[src/rtl/fetch_seq_pkg.sv]
// fetch_seq_pkg: opcode, state and offset definitions shared by the fetch sequencer.
// Revision: 1.0
`default_nettype none

package fetch_seq_pkg;

    localparam logic [1:0] OP_ALU  = 2'b00;
    localparam logic [1:0] OP_BZ   = 2'b01;
    localparam logic [1:0] OP_JMP  = 2'b10;
    localparam logic [1:0] OP_HALT = 2'b11;

    localparam int OFFSET_W = 6;

    typedef enum logic [2:0] {
        IDLE   = 3'd0,
        FETCH  = 3'd1,
        DECODE = 3'd2,
        EXEC   = 3'd3,
        STEP   = 3'd4,
        HALT   = 3'd5,
        ERROR  = 3'd6
    } state_t;

endpackage

`default_nettype wire

[src/rtl/seq_timeout_timer.sv]
// seq_timeout_timer: counts enabled wait cycles; expired flags the TIMEOUT-th one.
// Revision: 1.0
`default_nettype none

module seq_timeout_timer #(
    parameter int TIMEOUT = 16
) (
    input  logic clk,
    input  logic reset,
    input  logic clear,
    input  logic enable,
    output logic expired
);

    logic [7:0] count;

    // count holds the number of wait cycles already completed, so the
    // TIMEOUT-th wait cycle is the one where count == TIMEOUT-1
    assign expired = enable && (count == 8'(TIMEOUT - 1));

    always_ff @(posedge clk or negedge reset) begin
        if (!reset) begin
            count <= 8'd0;
        end else if (clear) begin
            count <= 8'd0;
        end else if (enable && !expired) begin
            count <= count + 8'd1;
        end
    end

endmodule

`default_nettype wire

[src/rtl/fetch_sequencer.sv]
// fetch_sequencer: fetch/decode/execute control FSM driving the PC step and ALU handshake.
// Revision: 1.0
`default_nettype none

module fetch_sequencer
    import fetch_seq_pkg::*;
#(
    parameter int AW      = 8,
    parameter int TIMEOUT = 16
) (
    input  logic          clk,
    input  logic          reset,
    input  logic          start,
    output logic          imem_req,
    input  logic          imem_ack,
    input  logic [7:0]    instr,
    input  logic          zero_flag,
    output logic          alu_start,
    output logic [5:0]    alu_op,
    input  logic          alu_done,
    output logic          pc_step,
    output logic          branch,
    output logic [AW-1:0] jump_value,
    output logic          busy,
    output logic          halted,
    output logic          error
);

    state_t               state;
    state_t               next_state;
    logic [7:0]           instr_q;
    logic                 branch_q;
    logic                 next_branch;
    logic                 exec_first;
    logic                 expired;
    logic [OFFSET_W-1:0]  offset;

    assign offset = instr_q[OFFSET_W-1:0];

    always_ff @(posedge clk or negedge reset) begin
        if (!reset) begin
            state      <= IDLE;
            instr_q    <= 8'h00;
            branch_q   <= 1'b0;
            exec_first <= 1'b0;
        end else begin
            state      <= next_state;
            branch_q   <= next_branch;
            exec_first <= (state == DECODE) && (next_state == EXEC);
            if (state == FETCH && imem_ack) begin
                instr_q <= instr;
            end
        end
    end

    always_comb begin
        next_state  = state;
        next_branch = branch_q;
        case (state)
            IDLE: begin
                if (start) next_state = FETCH;
            end
            FETCH: begin
                if (imem_ack) next_state = DECODE;
            end
            DECODE: begin
                case (instr_q[7:6])
                    OP_ALU: begin
                        next_branch = 1'b0;
                        next_state  = (offset == '0) ? STEP : EXEC;
                    end
                    OP_BZ: begin
                        next_branch = zero_flag;
                        next_state  = STEP;
                    end
                    OP_JMP: begin
                        next_branch = 1'b1;
                        next_state  = STEP;
                    end
                    default: next_state = HALT;
                endcase
            end
            EXEC: begin
                // alu_done coinciding with alu_start is ignored; on the
                // final wait cycle completion takes priority over timeout
                if (!exec_first) begin
                    if (alu_done) begin
                        next_branch = 1'b0;
                        next_state  = STEP;
                    end else if (expired) begin
                        next_state = ERROR;
                    end
                end
            end
            STEP:    next_state = FETCH;
            HALT:    next_state = HALT;
            ERROR:   next_state = ERROR;
            default: next_state = IDLE;
        endcase
    end

    seq_timeout_timer #(
        .TIMEOUT (TIMEOUT)
    ) u_timer (
        .clk     (clk),
        .reset   (reset),
        .clear   ((state != EXEC) || exec_first),
        .enable  ((state == EXEC) && !exec_first),
        .expired (expired)
    );

    assign imem_req   = (state == FETCH);
    assign alu_start  = exec_first;
    assign alu_op     = instr_q[5:0];
    assign pc_step    = (state == STEP);
    assign branch     = (state == STEP) && branch_q;
    assign jump_value = (state == STEP) ? {{(AW-OFFSET_W){offset[OFFSET_W-1]}}, offset} : '0;
    assign busy       = (state != IDLE) && (state != HALT) && (state != ERROR);
    assign halted     = (state == HALT);
    assign error      = (state == ERROR);

endmodule

`default_nettype wire

[config.mk]
export PLATFORM = asap7
export DESIGN_NAME = fetch_sequencer
export DESIGN_NICKNAME = d
export VERILOG_FILES = /design/src/rtl/fetch_seq_pkg.sv /design/src/rtl/seq_timeout_timer.sv /design/src/rtl/fetch_sequencer.sv
export SDC_FILE = /design/constraint.sdc
export NUM_CORES = 1
export LEC_CHECK = 0
export BUFFER_PORTS_ARGS = -buffer_cell BUFx2_ASAP7_75t_R
export CORE_ASPECT_RATIO = 1.2
export CORE_MARGIN = 3
export CORE_UTILIZATION = 26
export CORNER = BC
export CTS_BUF_LIST = BUFx4_ASAP7_75t_R
export DETAILED_ROUTE_END_ITERATION = 10
export GPL_TIMING_DRIVEN = 0
export SYNTH_ARGS = -nofsm -noshare
export SYNTH_HDL_FRONTEND = slang
export SYNTH_SLANG_ARGS = --single-unit
[constraint.sdc]
# times in ps, capacitances in fF
create_clock -name clk -period 170 [get_ports clk]
set_input_delay 8.5 -clock clk [delete_from_list [all_inputs] [get_ports clk]]
set_output_delay 8.5 -clock clk [all_outputs]
set_load 10 [all_outputs]
==> results.md, run 1 <==
* Outcome: complete, but fails checks
* Failing checks: hold timing, setup timing
* 1st-pass router iterations at 2
* Tmin final at around 200 ps
* Crit path required time at 162 ps
* Setup Skew at 2.36 ps
* Final #Nets at roughly 240
* Fin. max-slew vios at 0
* CTS tree: built
* FF+latch count, synth at 21
* Cts bufs inserted at 3
* Gr usage total at 0.0263
* Pwr dens at 43500 nW/µm²
* CP Class: register to primary output
* Ys Warns at 1
* Fill count at 355
* Vias per inst at approximately 5
* Global placer's final weighted congestion at 0.497
* Netlist Area Pre-Place at ~18 µm²
* Max Cap Violations at 0
* Hold Path Class: input pin to asynchronous set/reset pin
* Area grow syn2layout at 54.5%
* Drt initial violations at 29
* Syn Area/Cell at 0.135 µm²
* Register area share after synthesis at 0.438
* Multi-input gate area at 8.19 µm²
* Dpl ws at -8.60 ps
* Register Area at 7.96 µm²
* First-pass GRT wire length at 686 µm
* Post-route M2 wirelength at 156 µm
* Crit. End Element: primary output
* DRC errors left at 0
* Commonest cells after routing, fill and taps aside: BUFx2 (45), DFFASRHQNx1 (21), TIEHIx1 (21)
* CP Max Fanout at 8
* Syn Inst Count at 135
* Horizontal die dimension at about 14 µm
* Chip height at roughly 15 µm
* # diodes at 0
* Static leakage at 16.4 nW
* Vias in the first global route at 1393
* Largest net degree at the start of global routing at 22
* Core Area at 67.4 µm²
* Peak VDD IR at 7.33 mV
* Final count of hold timing violations at 3
* Clock root buffer master: BUFx4
* Max Root-Sink Buffers at 2
* PortBufs at 34
* Most common cell after layout, fill and taps aside: BUFx2
* Hold WS at -3.52 ps
* Worst relative slew slack at 0.769
* R2R cell count at 5
* CTS Sinks at 21
* WL M4 at just under 60 µm
* Die area at 207 µm²
* RSZ-0062 raised after global routing: yes
* Final WS setup at -25.5 ps
* Num rows at 33
* Slew @ Worst Pin at 74.1 ps
* Share of post-route cells with drive strength above 1 at 0.493
* Crit share post-route at 1.15
* Netlist cell types at 27
* Startpoint Class: register
* Final wirelength at 446 µm
* Critical Path AT at 187 ps
* Fmax at slightly above 5000 MHz
* Worst skew pair latency at ~39 ps
* Initial Util at 0.270
* Gr ovfl total at 0
* Via count at about 1500
* IO Pins at 35
* # setup viols final at 11
* Wire per inst at about 1.5 µm
* CTS H-Tree Depth at 1
* Clock slew at reported path FFs at around 17 ps
* Final ANT Viol Nets at 0
* DR WL M3 at 207 µm
* DP HPWL at between 300 and 400 µm
==> synthesized netlist by cell type <==
| cell | instances | area, µm² |
|---|---|---|
| AO21x1 | 7 | 0.612 |
| DFFASRHQNx1 | 21 | 7.96 |
| AOI21x1 | 2 | 0.233 |
| OAI21x1 | 3 | 0.350 |
| AOI211x1 | 1 | 0.175 |
| OR5x1 | 1 | 0.117 |
| OR2x2 | 3 | 0.262 |
| AO31x2 | 1 | 0.233 |
| BUFx6f | 2 | 0.292 |
| AND2x4 | 1 | 0.146 |
| XOR2x2 | 1 | 0.160 |
| BUFx3 | 1 | 0.0875 |
| AND2x2 | 2 | 0.175 |
| INVx3 | 2 | 0.146 |
| BUFx2 | 10 | 0.729 |
| AND3x1 | 12 | 1.05 |
| OR4x1 | 4 | 0.408 |
| OA211x2 | 3 | 0.350 |
| BUFx4f | 3 | 0.350 |
| INVx1 | 12 | 0.525 |
| NAND2x1 | 7 | 0.612 |
| NOR2x1 | 19 | 1.66 |
| AND4x1 | 4 | 0.408 |
| INVx2 | 1 | 0.0583 |
| TIEHIx1 | 1 | 0.0437 |
| OA21x2 | 5 | 0.510 |
| OR3x1 | 6 | 0.525 |
==> sequential cells by signal (all words and copies together) (netlist names) <==
signal         cells
instr_q            8
u_timer.count      8
state              3
alu_start          1
branch_q           1
==> metrics by stage <==
step	total power, W	utilization	area, µm²	cells	TNS (ps)
after floorplan	0.000861	-	19.1	155	-14.9
after global placement	0.000979	0.350	23.5	255	-22.4
after detailed placement	0.000980	0.350	23.5	255	-23.2
after CTS	0.00118	0.403	27.1	286	-200
after global routing	0.00126	0.417	28.1	293	-294
final	0.00122	0.417	28.1	293	-218
==> power breakdown <==
group	leakage (nW)	switching (W)	internal (W)	total, W
Combinational	13.9	0.000452	0.000365	0.000817
Sequential	2.27	0.0000702	0.000230	0.000300
Clock	0.261	0.0000595	0.0000445	0.000104
Total	16.4	0.000582	0.000640	0.00122
==> kinds of logic (layout without fill, tap and decap cells) <==
logic type | after synthesis | count (layout) | synth area share
flops | 21 | 21 | 0.438
compound gates | 22 | 22 | 0.136
other cells | 1 | 21 | 0.00241
xor+xnor | 1 | 1 | 0.00882
simple gates | 59 | 59 | 0.295
buf+inv | 31 | 103 | 0.120
==> final timing paths <==
path | startpoint | to | slack (ps)
setup / recovery | state[0]$_DFF_PN0_ | busy | -25
hold / removal | reset | state[0]$_DFF_PN0_ | -4
setup reg to reg | u_timer.count[0]$_DFFE_PN0P_ | u_timer.count[7]$_DFFE_PN0P_ | 3
hold reg to reg | instr_q[6]$_DFFE_PN0P_ | instr_q[6]$_DFFE_PN0P_ | 48
max in group asynchronous | reset | state[2]$_DFF_PN0_ | 154
min in group clk | alu_done | state[2]$_DFF_PN0_ | 1
==> metal layers <==
metal,vias up,part of all wire,GRT usage
M7,-,0,0
M6,0,0,0
M5,0,0.054,0.00990
M4,22,0.13,0.0193
M3,78,0.46,0.0499
M2,753,0.35,0.0499
M1,599,-,-
==> repair_timing <==
item / 4_1_cts / 5_1_grt
hold buffers: 18 / 0
pin swaps: 2 / 3
resized for setup: 48 / 8
endpoints found under the setup margin: 14 / 16
setup buffers: 9 / 7
hold endpoints to repair: 29 / 0
==> critical path, stage by stage (launching register included) <==
cell and delay (ps):
DFFASRHQNx1 44, BUFx6f 16, BUFx4f 16, AND3x2 25
OR2x2 18, NOR2x1 10, BUFx6f 17
==> area by class of cell <==
class                           count  area share
Buffer                             16      0.0633
Clock buffer                        3      0.0109
Clock inverter                      1     0.00208
Inverter                           15      0.0280
Multi-Input combinational cell     82       0.292
Sequential cell                    21       0.283
Tap cell                           66      0.0685
Tie cell                           21      0.0327
Timing Repair Buffer               68       0.220
Power figures use the tool's default switching activity.
==> run 2, diff against run 1 <==
- CORE_UTILIZATION: 26 -> 49
- PLACE_DENSITY: default -> 0.75
- clock period: 170 -> 250 ps (I/O delays scaled with it)
==> run 2 against run 1 <==
The run now ends clean. Die area shrank 29%. Clock power shrank 27%. Routed wire length decreased by 4.0%. Via count decreased by 2.8%. Global-route usage up 0.97 points. Clock skew down 0.43 ps. Sequential power fell by 33%. Clock-buffer cell count up 1. Critical path depth is 1 higher. Final cell count fell by 13%. Worst hold slack improved by 5.4 ps. Design area fell by 13%. Critical path type unchanged. Highest routed layer unchanged.
==> results.md, run 2 (synthesis results as in run 1) <==
* Outcome: finished, final reports clean
* CP Max Fanout at 9
* Gr ovfl total at 0
* Largest regs: instr_q (8), u_timer.count (8), state (3)
* # Post-CTS Setup Buffers at 0
* Gr usage total at 0.0360
* Util after Layout at 0.717
* Num rows at 23
* Chip height at 12.7 µm
* Critical Path AT at around 220 ps
* Peak VDD IR at about 15 mV
* Crit share post-route at 0.921
* Horizontal die dimension at 11.6 µm
* Core Area at 34.2 µm²
* Worst skew pair latency at 39 ps
* Hold_buf cts at 17
* Wire per inst at 1.67 µm
* IO Pins at 35
* # setup viols final at 0
* Die area at 146 µm²
* Static leakage at 12.1 nW
* Tmin final at 230 ps
* RSZ-0062 raised after global routing: no
* Final count of hold timing violations at 0
* Final Power at about 0.00074 W
* Hold WS at 1.83 ps
* Crit. End Element: primary output
* CTS H-Tree Depth at 1
* DP HPWL at 348 µm
* Fill count at 176
* M3 Use GR at 0.0817
* Vias per inst at 5.52
* Dpl ws at 63.3 ps
* # diodes at 0
* Max Root-Sink Buffers at 2
* CTS tree: built
* Crit path required time at approximately 240 ps
* Max Cap Violations at 0
* First-pass GRT wire length at between 600 and 700 µm
* Cts bufs inserted at 3
* Area grow syn2layout at 34.9%
* Clock root buffer master: BUFx4
* Startpoint Class: register
* CTS Sinks at 21
* Final ANT Viol Nets at 0
* Slew @ Worst Pin at 71.0 ps
* PortBufs at 34
* M4 Track Usage GR at 0.0247
* Routing usage on M2 at 0.0560
* Drt initial violations at 30
* Setup Skew at 1.92 ps
* Commonest cells after routing, fill and taps aside: BUFx2 (61), DFFASRHQNx1 (21), TIEHIx1 (21)
* DRC errors left at 0
* Most common cell after layout, fill and taps aside: BUFx2
* Global placer's final weighted congestion at 0.491
* Share of post-route cells with drive strength above 1 at 0.429
* GRT busiest layer: M3
* Clock slew at reported path FFs at 17 ps
* CP Class: register to primary output
* Pwr dens at 30200 nW/µm²
* R2R Setup Slk at 67 ps
* Reg-to-reg endpoint: u_timer.count[7]$_DFFE_PN0P_
* Worst relative slew slack at 0.778
* FF-to-FF Start: u_timer.count[1]$_DFFE_PN0P_
* # resized after CTS at 0
* Fmax at between 4000 and 5000 MHz
* R2R cell count at 4
* Largest net degree at the start of global routing at 22
* Hold Path Class: input pin to asynchronous set/reset pin
* Final #Nets at about 230
* Final wirelength at 428 µm
* Final WS setup at around 20 ps
* Via count at 1412
* Fin. max-slew vios at 0
* Vias in the first global route at 1442
* Initial Util at 0.532
* 1st-pass router iterations at 2
* Sum Neg Setup Slack at 0 ps
[run 2: changes by cell type in the layout (fill, tap and decap cells not counted), sizes merged]
cell	change
BUF	-16
INV	-1
[run 2: worst max-delay path by stage]
stage                       startpoint       endpoint  cells past startpoint
finish              state[0]$_DFF_PN0_  jump_value[6]                      7
global route        state[0]$_DFF_PN0_  jump_value[6]                      7
CTS                 state[1]$_DFF_PN0_  jump_value[6]                      7
detailed placement  state[1]$_DFF_PN0_  jump_value[6]                      7
global placement    state[1]$_DFF_PN0_  jump_value[6]                      7
floorplan           state[1]$_DFF_PN0_  jump_value[6]                      6
[run 2: worst max-delay path, cell delays in order, from the launching register on]
cell,delay (ps)
DFFASRHQNx1,42
BUFx4f,19
INVx3,9
OR3x1,21
BUFx2,25
NOR2x1,17
BUFx2,17
BUFx2,25
[run 2: per-stage QoR]
step           instance area, µm²  cells
3_3_place_gp                 22.9    235
3_5_place_dp                 22.9    235
5_1_grt                      24.5    256
4_1_cts                      24.5    256
6_report                     24.5    256
2_1_floorplan                19.1    155
[run 2: layout make-up]
cell class	instances	area, µm²	share of cell area
tap	46	1.34	0.0547
tie	21	0.919	0.0375
sequential	21	7.96	0.325
buffer	16	1.46	0.0595
inverter	15	0.729	0.0297
timing repair buffer	51	3.72	0.152
clock buffer	4	0.408	0.0166
multi-input combinational	82	7.99	0.326
[run 2: metal layers]
layer  wire [µm]  up-vias
M1             -      565
M2           112      753
M3           239       69
M4            54       25
M5            22        0
M6             0        0
M7             0        -
[run 2: power breakdown]
| group | switching, W | total (W) | leakage (nW) | internal (W) |
|---|---|---|---|---|
| logic | 0.000289 | 0.000463 | 9.51 | 0.000174 |
| registers | 0.0000439 | 0.000201 | 2.27 | 0.000157 |
| clock network | 0.0000377 | 0.0000761 | 0.304 | 0.0000383 |
